$ cat config.mk
export PLATFORM = asap7
export DESIGN_NAME = spi_master_ctrl_flat
export DESIGN_NICKNAME = d
export VERILOG_FILES = /design/src/rtl/spi_master_ctrl_if.sv /design/src/rtl/spi_master_ctrl.sv /design/src/flat_wrapper.sv
export SDC_FILE = /design/constraint.sdc
export NUM_CORES = 1
export LEC_CHECK = 0
export ABC_AREA = 1
export BUFFER_PORTS_ARGS = -buffer_cell BUFx3_ASAP7_75t_R
export CAP_MARGIN = 20
export CORE_ASPECT_RATIO = 0.6
export CORE_MARGIN = 3
export CORE_UTILIZATION = 54
export CORNER = TC
export CTS_CLUSTER_DIAMETER = 40
export DETAILED_ROUTE_END_ITERATION = 16
export GPL_ROUTABILITY_DRIVEN = 0
export GPL_TIMING_DRIVEN = 0
export PLACE_DENSITY = 0.78
export SETUP_SLACK_MARGIN = 5.0
export SLEW_MARGIN = 40
export SYNTH_ARGS = -nofsm -noshare
export SYNTH_HDL_FRONTEND = slang
export SYNTH_SLANG_ARGS = --single-unit
$ cat constraint.sdc
# times in ps, capacitances in fF
create_clock -name clk -period 240 [get_ports clk]
set_clock_uncertainty 15 [all_clocks]
set_input_delay 36 -clock clk [delete_from_list [all_inputs] [get_ports clk]]
set_output_delay 36 -clock clk [all_outputs]
set_load 1 [all_outputs]
$ cat src/rtl/spi_master_ctrl_if.sv
// Request/response port and serial link of the SPI initiator.
// The master modport is the controller's view; slave is the requester/target side.
interface spi_master_ctrl_if;
    logic       req_valid;
    logic       req_ready;
    logic       req_op;
    logic [7:0] req_addr;
    logic [7:0] req_wdata;
    logic       rsp_valid;
    logic [7:0] rsp_rdata;
    logic       MOSI;
    logic       SS_n;
    logic       MISO;

    modport master (
        input  req_valid, req_op, req_addr, req_wdata, MISO,
        output req_ready, rsp_valid, rsp_rdata, MOSI, SS_n
    );

    modport slave (
        output req_valid, req_op, req_addr, req_wdata, MISO,
        input  req_ready, rsp_valid, rsp_rdata, MOSI, SS_n
    );
endinterface

$ cat src/rtl/spi_master_ctrl.sv
// SPI initiator: one WRITE/READ request becomes a command/address frame and a data frame,
// one bit per clk; READ additionally captures the 8-bit reply on MISO.
module spi_master_ctrl #(
    parameter int unsigned GAP_CYCLES = 1,
    parameter int unsigned RD_LATENCY = 1
) (
    input logic          clk,
    input logic          rst,
    spi_master_ctrl_if.master bus
);

    typedef enum logic [2:0] {StIdle, StF1, StGap, StF2, StWait, StCap, StDone} state_t;

    localparam logic [3:0] GapLoad  = 4'(GAP_CYCLES - 1);
    localparam logic [3:0] WaitLoad = 4'(RD_LATENCY - 1);

    state_t      state_q;
    logic        op_q;
    logic [7:0]  wdata_q;
    logic [9:0]  shift_q;
    logic [3:0]  bit_cnt_q;
    logic [3:0]  wait_cnt_q;
    logic [7:0]  cap_q;
    logic        ss_n_q;
    logic        mosi_q;
    logic        ready_q;
    logic        rsp_valid_q;
    logic [7:0]  rdata_q;
    logic [9:0]  f2_frame;

    assign f2_frame = op_q ? 10'b11_0000_0000 : {2'b01, wdata_q};

    assign bus.SS_n      = ss_n_q;
    assign bus.MOSI      = mosi_q;
    assign bus.req_ready = ready_q;
    assign bus.rsp_valid = rsp_valid_q;
    assign bus.rsp_rdata = rdata_q;

    // shift_q always holds the not-yet-sent frame bits left-aligned; mosi_q carries the
    // current bit, so bit_cnt_q counts the bits still to follow in this frame.
    always_ff @(posedge clk or posedge rst) begin
        if (rst) begin
            state_q     <= StIdle;
            op_q        <= 1'b0;
            wdata_q     <= 8'h00;
            shift_q     <= 10'h000;
            bit_cnt_q   <= 4'd0;
            wait_cnt_q  <= 4'd0;
            cap_q       <= 8'h00;
            ss_n_q      <= 1'b1;
            mosi_q      <= 1'b0;
            ready_q     <= 1'b0;
            rsp_valid_q <= 1'b0;
            rdata_q     <= 8'h00;
        end else begin
            rsp_valid_q <= 1'b0;
            unique case (state_q)
                StIdle: begin
                    ss_n_q  <= 1'b1;
                    mosi_q  <= 1'b0;
                    ready_q <= 1'b1;
                    if (bus.req_valid && ready_q) begin
                        op_q      <= bus.req_op;
                        wdata_q   <= bus.req_wdata;
                        shift_q   <= {1'b0, bus.req_addr, 1'b0};
                        mosi_q    <= bus.req_op;
                        ss_n_q    <= 1'b0;
                        ready_q   <= 1'b0;
                        bit_cnt_q <= 4'd9;
                        state_q   <= StF1;
                    end
                end
                StF1: begin
                    if (bit_cnt_q == 4'd0) begin
                        ss_n_q     <= 1'b1;
                        mosi_q     <= 1'b0;
                        wait_cnt_q <= GapLoad;
                        state_q    <= StGap;
                    end else begin
                        mosi_q    <= shift_q[9];
                        shift_q   <= {shift_q[8:0], 1'b0};
                        bit_cnt_q <= bit_cnt_q - 4'd1;
                    end
                end
                StGap: begin
                    if (wait_cnt_q == 4'd0) begin
                        ss_n_q    <= 1'b0;
                        mosi_q    <= f2_frame[9];
                        shift_q   <= {f2_frame[8:0], 1'b0};
                        bit_cnt_q <= 4'd9;
                        state_q   <= StF2;
                    end else begin
                        wait_cnt_q <= wait_cnt_q - 4'd1;
                    end
                end
                StF2: begin
                    if (bit_cnt_q == 4'd0) begin
                        mosi_q <= 1'b0;
                        if (!op_q) begin
                            ss_n_q      <= 1'b1;
                            rsp_valid_q <= 1'b1;
                            state_q     <= StDone;
                        end else if (RD_LATENCY == 0) begin
                            bit_cnt_q <= 4'd7;
                            state_q   <= StCap;
                        end else begin
                            wait_cnt_q <= WaitLoad;
                            state_q    <= StWait;
                        end
                    end else begin
                        mosi_q    <= shift_q[9];
                        shift_q   <= {shift_q[8:0], 1'b0};
                        bit_cnt_q <= bit_cnt_q - 4'd1;
                    end
                end
                StWait: begin
                    if (wait_cnt_q == 4'd0) begin
                        bit_cnt_q <= 4'd7;
                        state_q   <= StCap;
                    end else begin
                        wait_cnt_q <= wait_cnt_q - 4'd1;
                    end
                end
                StCap: begin
                    cap_q <= {cap_q[6:0], bus.MISO};
                    if (bit_cnt_q == 4'd0) begin
                        rdata_q     <= {cap_q[6:0], bus.MISO};
                        ss_n_q      <= 1'b1;
                        rsp_valid_q <= 1'b1;
                        state_q     <= StDone;
                    end else begin
                        bit_cnt_q <= bit_cnt_q - 4'd1;
                    end
                end
                StDone: begin
                    ready_q <= 1'b1;
                    state_q <= StIdle;
                end
                default: begin
                    ss_n_q  <= 1'b1;
                    mosi_q  <= 1'b0;
                    state_q <= StIdle;
                end
            endcase
        end
    end

endmodule

$ cat src/flat_wrapper.sv
// flat-port wrapper written by rule: the top's interface ports become plain ports
module spi_master_ctrl_flat 
#(
    parameter int unsigned GAP_CYCLES = 1,
    parameter int unsigned RD_LATENCY = 1
)
  (clk, rst, bus_req_valid, bus_req_op, bus_req_addr, bus_req_wdata, bus_MISO, bus_req_ready, bus_rsp_valid, bus_rsp_rdata, bus_MOSI, bus_SS_n);
  spi_master_ctrl_if bus_i ();
  input logic clk;
  input logic rst;
  input wire logic [$bits(bus_i.req_valid)-1:0] bus_req_valid;
  input wire logic [$bits(bus_i.req_op)-1:0] bus_req_op;
  input wire logic [$bits(bus_i.req_addr)-1:0] bus_req_addr;
  input wire logic [$bits(bus_i.req_wdata)-1:0] bus_req_wdata;
  input wire logic [$bits(bus_i.MISO)-1:0] bus_MISO;
  output wire logic [$bits(bus_i.req_ready)-1:0] bus_req_ready;
  output wire logic [$bits(bus_i.rsp_valid)-1:0] bus_rsp_valid;
  output wire logic [$bits(bus_i.rsp_rdata)-1:0] bus_rsp_rdata;
  output wire logic [$bits(bus_i.MOSI)-1:0] bus_MOSI;
  output wire logic [$bits(bus_i.SS_n)-1:0] bus_SS_n;
  assign bus_i.req_valid = bus_req_valid;
  assign bus_i.req_op = bus_req_op;
  assign bus_i.req_addr = bus_req_addr;
  assign bus_i.req_wdata = bus_req_wdata;
  assign bus_i.MISO = bus_MISO;
  assign bus_req_ready = bus_i.req_ready;
  assign bus_rsp_valid = bus_i.rsp_valid;
  assign bus_rsp_rdata = bus_i.rsp_rdata;
  assign bus_MOSI = bus_i.MOSI;
  assign bus_SS_n = bus_i.SS_n;
  spi_master_ctrl #(.GAP_CYCLES(GAP_CYCLES), .RD_LATENCY(RD_LATENCY)) u_core (.clk(clk), .rst(rst), .bus(bus_i));
endmodule
* Word-level counts from Yosys, hierarchy flattened
Cells that the tools add are included.
Widths: inputs -> output; s select.
** Operators by class
- Add/subtract/negate cells :: 2
- Eq/ne operators :: 18
- Mux-type cells :: 38
- Bitwise gates (word level) :: 2
- Reduce and logical (&&, ||, !) cells :: 22
** Operator list (count)
- $mux 10 :: 4
- $mux 4 :: 8
- $pmux 10 s3 :: 1
- $mux 3 :: 6
- $pmux 3 s6 :: 1
- $ne 2x1->1 const B :: 8
- $pmux 4 s4 :: 1
- $reduce_and 5->1 :: 3
- $pmux 4 s3 :: 1
- $mux 1 :: 11
- $eq 3x3->1 const B :: 3
- $logic_not 4->1 :: 2
- $ne 2x2->1 const B :: 4
- $reduce_or 2->1 :: 4
- $sub 4x1->4 const B :: 2
- $eq 3x2->1 const B :: 2
- $reduce_and 2->1 :: 3
- $reduce_and 6->1 :: 1
- $reduce_bool 3->1 :: 2
- $reduce_or 3->1 :: 2
- $pmux 1 s5 :: 1
- $pmux 1 s2 :: 2
- $pmux 1 s4 :: 1
- $reduce_and 4->1 :: 1
- other kinds (7) :: 8
** Word-level totals
- Flip-flop bits (word level) :: 49
- Input bits :: 21

* Longest topological paths before layout
Gate-level depths: netlist of run 1.
- Word-level depth :: 4
- Mapped depth :: 9
- Depth with buffers taken out :: 7

* Worst setup path before layout of run 1
OpenSTA, ideal clock, no wires.
- Path kind :: reg2reg
- Start point :: register u_core.wait_cnt_q[0]
- End point :: register u_core.shift_q[9]
- Library setup time :: 23.0 ps
- Data arrival time :: 233.5 ps
- Required time :: 202.0 ps
- Path slack :: -31.5 ps
- Stages on the path, launching flop included :: 9
- Period minus slack after synthesis :: 271.5 ps
- Cell sequence :: DFFASRHQNx1 > NAND2x1 > NOR2x1 > INVx2 > NAND2x2 > NAND2x2 > BUFx12f > NAND2x2 > OAI21x1
** Between the ends
- Word-level cells in the longest chain between the ends :: 3
** RTL lines
- from (decl) :: RTL line spi_master_ctrl.sv:22 : logic [3:0] wait_cnt_q;
- from (signal assigned) :: RTL line spi_master_ctrl.sv:77 : wait_cnt_q <= GapLoad;
- from (signal assigned) :: RTL line spi_master_ctrl.sv:93 : wait_cnt_q <= wait_cnt_q - 4'd1;
- from (signal assigned) :: RTL line spi_master_ctrl.sv:107 : wait_cnt_q <= WaitLoad;
- $logic_not 4->1 :: RTL line spi_master_ctrl.sv:86 : if (wait_cnt_q == 4'd0) begin
- $ne 2x1->1 (no line)
- $reduce_and 4->1 (no line)
- to (signal assigned) :: RTL line spi_master_ctrl.sv:81 : shift_q <= {shift_q[8:0], 1'b0};
- to (signal assigned) :: RTL line spi_master_ctrl.sv:89 : shift_q <= {f2_frame[8:0], 1'b0};
- to (signal assigned) :: RTL line spi_master_ctrl.sv:112 : shift_q <= {shift_q[8:0], 1'b0};
- to (decl) :: RTL line spi_master_ctrl.sv:20 : logic [9:0] shift_q;
Every way passes these cells.
A chain may end at the register's enable or synchronous reset.

* Worst setup path in the final report of run 1
- Start point :: register u_core.state_q[2]
- End point :: register u_core.shift_q[4]
** Between the ends
- Word-level cells in the longest chain between the ends :: 4
- Elaborated cells on any way between the ends :: 11
- Those cells by class :: eq/ne (6); mux (1); reduce/logical (4)
** RTL lines
- from (decl) :: RTL line spi_master_ctrl.sv:17 : state_t state_q;
- from (signal assigned) :: RTL line spi_master_ctrl.sv:43 : state_q <= StIdle;
- from (signal assigned) :: RTL line spi_master_ctrl.sv:70 : state_q <= StF1;
- from (signal assigned) :: RTL line spi_master_ctrl.sv:78 : state_q <= StGap;
- $eq 3x1->1 / $eq 3x2->1 (equally long branches) :: RTL line spi_master_ctrl.sv:57 : unique case (state_q)
- $reduce_or 2->1 (no line)
- $ne 2x2->1 (no line) / $reduce_bool 3->1 (equally long branches)
- $reduce_and 4->1 (no line)
- to (signal assigned) :: RTL line spi_master_ctrl.sv:65 : shift_q <= {1'b0, bus.req_addr, 1'b0};
- to (signal assigned) :: RTL line spi_master_ctrl.sv:81
- to (signal assigned) :: RTL line spi_master_ctrl.sv:89
Parallel ways exist; a longest one is shown, timed or not.

==> flow_summary.toml, run 1 <==
[worst_setup_path]
cp.required_ps = 267
crit_arrival_ps = 290
end_kind = "flop"
worstSetupPathType = "flop to flop"
critPathLaunch = "u_core.state_q[2]$_DFFE_PP0P_"
worstPathMaxFanout = 7
start_kind = "flop"
timing.rr.start = "u_core.state_q[2]$_DFFE_PP0P_"

[power_and_ir_drop]
pwr-share-comb = 0.693
power.leakage_nw = 46.5
cell_internal_pwr_w = 0.00102
p_seq_frac = 0.237
finalPower_w = 0.00184
power_frac_clock = 0.070
powerDensity_nw_per_um2 = 31200
sw_frac_of_total = 0.447
switching_power_w = 0.000821
ir_worst_vdd_mv = 7.64

[floorplan]
die_height_um = 12.9
start_util = 0.581
fp.dieW_um = 17.6
io_pins = 33
rows = 24
core_area_um2 = 74.5
die-area_um2 = 227

[route]
drtIter0Drc = 51
dr.pass1.iters = 3
wire_per_inst_um = 1.89
route.detailed.drc = 0
m2_length_um = 364
viasPerCell = 6.53
wl_m3_um = 438
m4_length_um = 136
wl_um = 974
vias = 3368
drtAntennaViolNets = 0

[sta]
layout_setup_ws_ps = -22.4
hold_viol = 0
fmax_ghz = 3.81
fin_crit_ps = 262
tightest_slew_ps = 148
setup_viol = 47
post-route-period-util = 1.09
relSlewSlack = 0.537
rsz0062_at_grt = "yes"
holdWs_ps = 2.60
drv_slew = 0
tns_ps = -743

[final_layout]
nFillCells = 337
seq_area_um2 = 18.2
multi_input_area_um2 = 22.4
fin_nets = 488
final_common_cell = "BUFx3"
final_cell_mix = "66 x BUFx3, 48 x DFFASRHQNx1, 48 x TIEHIx1"
layout-drive-gt1-share = 0.374
area_delta_synth_final_pct = 36.2
antenna_cells = 0

[clock_tree]
cts.htree.levels = 2
cts_root_buf = "BUFx4"
cts.sinks = 48
cts.path.max_buffers = 2
tritoncts = "done"
clkTransAtPathRegs_ps = 29
clock_latency_ps = 59
cts_made_buffers = 5

[grt]
grt_pass1_vias = 2982
grt.busiest_layer = "M2"
grt.total_usage = 0.0522
grt_overflow = 0
grt_pass1_wl_um = 1520
grt_max_degree = 49
use_m2 = 0.124
use_m3 = 0.0957
use_m4 = 0.0219

[logic_synthesis]
syn_area_per_cell_um2 = 0.139
ys_ff_latch = 48
ys_seq_area_frac = 0.420
synth_area_um2 = 43.3
synth_cells = 311
synth_warnings = 1
ys_types = 29

[run_status]
violations = "setup timing"
status = "finished, violations left"

[placed_design]
port_buffers = 32
dp_hpwl_um = 651

[hold_path]
hp-class = "input port to async pin"

[flow_run]
maxCapViolations = 0
-- cells by family after synthesis --
logic type	Yosys count	share of synthesized area
simple gates	123	0.287
compound gates	75	0.185
buf+inv	62	0.0991
flops	48	0.420
xor+xnor	2	0.00741
other cells	1	0.00101
-- path summary, 6_finish.rpt --
| check | end | slack, ps | depth (start not counted) |
|---|---|---|---|
| setup reg to reg | u_core.shift_q[4]$_DFFE_PP0P_ | -22 | 8 |
| setup / recovery | u_core.shift_q[4]$_DFFE_PP0P_ | -22 | 8 |
| hold / removal | u_core.wdata_q[0]$_DFFE_PP0P_ | 3 | 3 |
| min in group clk | u_core.wdata_q[1]$_DFFE_PP0P_ | 5 | 4 |
| hold reg to reg | u_core.cap_q[6]$_DFFE_PP0P_ | 49 | 1 |
| max in group asynchronous | u_core.bus.SS_n$_DFFE_PP1P_ | 128 | 3 |
-- repair_timing --
item | CTS | global route
pin swaps | 28 | 17
endpoints found under the setup margin | 47 | 47
setup buffers | 31 | 11
gates resized for setup | 34 | 11
hold buffers | 21 | 0
gates cloned | 7 | 0
endpoints found under the hold margin | 66 | 0
-- metal layers --
metal / share of wire / up-vias
M1: - / 1256
M2: 0.37 / 1839
M3: 0.45 / 247
M4: 0.14 / 26
M5: 0.035 / 0
M6: 0 / 0
M7: 0 / -
-- critical path, cell delays in order, from the launching register on --
cell and delay (ps):
DFFASRHQNx1 65, BUFx12 34, BUFx6f 24, OAI21x1 8, NOR2x1 19, NAND2x2 26
BUFx6f 27, NAND2x1 11, OAI21x1 8
-- state kept, by name (all words and copies together) (netlist names), 3 cells and up --
signal / count
u_core.state_q: 3
u_core.wait_cnt_q: 4
u_core.bus.rsp_rdata: 8
u_core.wdata_q: 8
u_core.shift_q: 9
u_core.cap_q: 7
u_core.bit_cnt_q: 4
-- cell type report --
cell class,count,area share
Timing Repair Buffer,101,0.159
Clock inverter,3,0.00470
Tie cell,48,0.0356
Inverter,49,0.0430
Sequential cell,48,0.309
Buffer,13,0.0374
Multi-Input combinational cell,201,0.379
Tap cell,48,0.0238
Clock buffer,5,0.00866
-- stage by stage --
step                      worst slack, ps  utilization  cells  instance area, um^2
after CTS                           -17.8        0.770    505                 57.4
after global placement              -43.1        0.675    438                 50.3
after global routing                -30.0        0.791    516                 58.9
after floorplan                     -27.0            -    358                 46.1
after detailed placement            -46.9        0.675    438                 50.3
final                               -22.4        0.791    516                 58.9
-- synth_stat cells, drive strengths merged --
library cell  number  area [um^2]
AND2              10        0.991
AND3              25         2.19
AO21              29         2.54
AO22               7        0.919
AO221              1        0.146
AOI21             10         1.17
BUF               13         1.95
DFFASRHQN         48         18.2
INV               49         2.33
NAND2             35         3.47
NAND3             12         1.92
NOR2              37         3.35
NOR3               2        0.321
OA21               2        0.204
OAI21             26         3.03
OR3                2        0.175
TIEHI              1       0.0437
XNOR2              1        0.160
XOR2               1        0.160
-- power groups by stage --
stage | clock network (W) | logic [W] | registers [W]
global route | 0.000135 | 0.00132 | 0.000442
floorplan | 0 | 0.000858 | 0.000448
finish | 0.000128 | 0.00127 | 0.000436
CTS | 0.000130 | 0.00120 | 0.000435
detailed placement | 0 | 0.000990 | 0.000456
global placement | 0 | 0.000979 | 0.000453
Power figures use the tool's default switching activity.
==> run 2, diff against run 1 <==
Settings changed: ABC_AREA 1 to 0, CORE_UTILIZATION 54 to 53.
==> run 2 against run 1 <==
Compared with the run above:
- the flow still finishes with violations (setup timing)
- fmax decreased by 4.4%
- synthesized cell count decreased by 17%
- sequential share of layout area increased by 4.5 points
- register-to-register slack got worse by 12 ps
- wire length decreased by 16%
- via count decreased by 16%
- combinational power decreased by 42%
- cell area decreased by 13%
- sequential cell count unchanged
- critical path type unchanged
- largest cell class is now registers
- largest power group unchanged
- highest routed layer unchanged
==> flow_summary.toml, run 2 <==
[run_status]
status = "finished, violations left"
violations = "setup timing"

[logic_synthesis]
synth_area_um2 = 37.5
synth_common_cells = "48 x DFFASRHQNx1, 29 x INVx1, 25 x NAND2x1"
yosysMostFrequentCell = "DFFASRHQNx1"
synth_top_area_cell = "DFFASRHQNx1"
synthTopCellsByArea = "DFFASRHQNx1 49%, OA21x2 6.5%, AOI21x1 5.9%, NAND2x1 5.8%, AO21x1 4.7%"
ys_seq_area_frac = 0.485
synth_warnings = 1
synthSimpleGateAreaFrac = 0.182
syn_area_per_cell_um2 = 0.146
ys_types = 31
async_flop_share = 1.00
synth_fa_ha_area_frac = 0
synth_top_area_share = 0.485
ys_ff_latch = 48
synthFlopType = "DFFASRHQNx1"
synth_cells = 257
synth_compound_area_frac = 0.246
synth_comb_area_leader = "compound AO/OA/AOI/OAI gates"
synth_xor_area_frac = 0.00428

[floorplan]
start_util = 0.559
core_area_um2 = 67.1
die_height_um = 12.5
io_pins = 33
die-area_um2 = 211
fp.dieW_um = 16.9
rows = 23

[final_layout]
area_delta_synth_final_pct = 36.9
antenna_cells = 0
regMostFlops = "u_core.shift_q"
final_cell_mix = "48 x DFFASRHQNx1, 48 x TIEHIx1, 47 x BUFx3"
nFillCells = 312
largest_register_ffs = 9
layout-drive-gt1-share = 0.466
fin_nets = 414
postLayoutCoreUtil = 0.766

[route]
wl_um = 817
m4_length_um = 114
wl_m3_um = 381
dr.pass1.iters = 3
vias = 2841
route.detailed.drc = 0
viasPerCell = 6.47
m2_length_um = 304
wire_per_inst_um = 1.86
drtIter0Drc = 60
drtAntennaViolNets = 0

[worst_setup_path]
worstSetupPathType = "flop to flop"
endpoint = "u_core.shift_q[9]$_DFFE_PP0P_"
crit_arrival_ps = 313
crit_path_top_delay_cell = "DFFASRHQNx1"
start_kind = "flop"
ff2ff_path_depth = 8
rr_endpoint = "u_core.shift_q[9]$_DFFE_PP0P_"
timing.rr.start = "u_core.bit_cnt_q[0]$_DFFE_PP0P_"
slowest_delay_ps = 81
crit_chain = "AND4x1, BUFx6f, NAND2x2, AND4x1, BUFx6f, BUFx12f, NOR2x2, AO21x2"
r2r_slack_ps = -35
worstPathMaxFanout = 10
end_kind = "flop"
critPathLaunch = "u_core.bit_cnt_q[0]$_DFFE_PP0P_"
cp.required_ps = 278

[power_and_ir_drop]
power.leakage_nw = 47.1
finalPower_w = 0.00130
pwr-share-comb = 0.565
sw_frac_of_total = 0.372
ir_worst_vdd_mv = 18.7
power_frac_clock = 0.088
p_seq_frac = 0.346
cell_internal_pwr_w = 0.000815
switching_power_w = 0.000484
powerDensity_nw_per_um2 = 25300

[grt]
grt_overflow = 0
grt_max_degree = 49
grt_pass1_vias = 2463
grt.total_usage = 0.0452
grt_pass1_wl_um = 1230

[clock_tree]
cts_root_buf = "BUFx4"
tritoncts = "done"
clkTransAtPathRegs_ps = 26
cts.sinks = 48
cts.path.max_buffers = 2
clock_latency_ps = 57
cts_made_buffers = 5
cts.htree.levels = 2

[sta]
drv_slew = 0
rsz0062_at_grt = "yes"
setup_viol = 46
hold_viol = 0
layout_setup_ws_ps = -34.6
relSlewSlack = 0.515
post-route-period-util = 1.14
fmax_ghz = 3.64
tightest_slew_ps = 155
fin_crit_ps = 275

[placed_design]
port_buffers = 32
dp_hpwl_um = 551

[hold_path]
hp-class = "input port to async pin"

[flow_run]
maxCapViolations = 0
-- run 2: cell types whose count changed after synthesis, moves of 7 or more --
cell | previous run | this run
NAND2x2 | 7 | 0
NOR2x1 | 35 | 12
OA21x2 | 2 | 24
AO21x1 | 29 | 20
OR3x1 | 2 | 11
OAI21x1 | 26 | 4
AND3x1 | 25 | 6
OA211x2 | 0 | 12
AOI21x1 | 10 | 19
NAND3x1 | 12 | 0
AO22x1 | 7 | 0
INVx1 | 43 | 29
-- run 2: worst min-delay path by stage --
stage,depth (start not counted),to,startpoint,slack (ps)
2_1_floorplan,1,u_core.cap_q[0]$_DFFE_PP0P_,bus_MISO,32
4_1_cts,4,u_core.shift_q[1]$_DFFE_PP0P_,bus_req_addr[0],2
5_1_grt,4,u_core.shift_q[1]$_DFFE_PP0P_,bus_req_addr[0],1
3_3_place_gp,1,u_core.bus.SS_n$_DFFE_PP1P_,u_core.bus.SS_n$_DFFE_PP1P_,43
6_report,3,u_core.wait_cnt_q[1]$_DFFE_PP0P_,rst,1
3_5_place_dp,1,u_core.bus.SS_n$_DFFE_PP1P_,u_core.bus.SS_n$_DFFE_PP1P_,44
-- run 2: kinds of logic (layout without fill, tap and decap cells) --
group / count (synthesis) / after routing
buffers and inverters: 45 / 134
AND/OR/NAND/NOR: 76 / 76
XOR/XNOR: 1 / 1
other: 1 / 48
AO/OA/AOI/OAI: 86 / 86
flip-flops: 48 / 48
-- run 2: critical path, delay by kind of cell (launching register included) --
kind / cells / cell delay (ps)
buffers and inverters: 3 / 62
flip-flops: 1 / 81
AND/OR/NAND/NOR: 4 / 83
AO/OA/AOI/OAI: 1 / 26
-- run 2: layer usage --
metal / track usage / up-vias / share of wire
M5: 0.00896 / 0 / 0.021
M3: 0.0838 / 188 / 0.47
M7: 0 / - / 0
M4: 0.0266 / 22 / 0.14
M1: - / 1085 / -
M6: 0 / 0 / 0
M2: 0.101 / 1546 / 0.37
-- run 2: power groups by stage --
stage	clock network (W)	registers, W	logic (W)
after detailed placement	0	0.000447	0.000589
after CTS	0.000117	0.000443	0.000687
after global placement	0	0.000446	0.000583
after floorplan	0	0.000436	0.000507
final	0.000115	0.000450	0.000734
after global routing	0.000124	0.000456	0.000765
-- run 2: cell type report --
class / count / area (um^2) / share of cell area
flip-flops and latches: 48 / 18.2 / 0.354
multi-input cells: 163 / 17.3 / 0.337
repair buffers: 82 / 7.67 / 0.149
plain buffers: 15 / 2.64 / 0.0514
tie cells: 48 / 2.10 / 0.0409
inverters: 30 / 1.47 / 0.0287
well taps: 46 / 1.34 / 0.0261
clock buffers: 5 / 0.510 / 0.00993
clock inverters: 2 / 0.146 / 0.00284
-- run 2: repair_timing --
action / in CTS / in global routing
endpoints found under the hold margin: 59 / 0
pin swaps: 10 / 4
hold buffers: 22 / 0
cloned: 1 / 0
setup endpoints to repair: 47 / 42
setup buffers: 14 / 13
gates resized for setup: 28 / 16
-- run 2: per-stage QoR --
stage          instances  hold WS, ps  setup TNS [ps]  setup WS, ps  instance area [um^2]
3_5_place_dp         382         43.8           -1154         -45.8                  44.2
3_3_place_gp         382         43.4           -1120         -46.3                  44.1
2_1_floorplan        304         31.7            -544         -32.3                  40.0
6_report             439         1.27            -779         -34.6                  51.4
5_1_grt              439         1.25           -1034         -41.6                  51.4
4_1_cts              426         1.97            -655         -35.2                  49.3
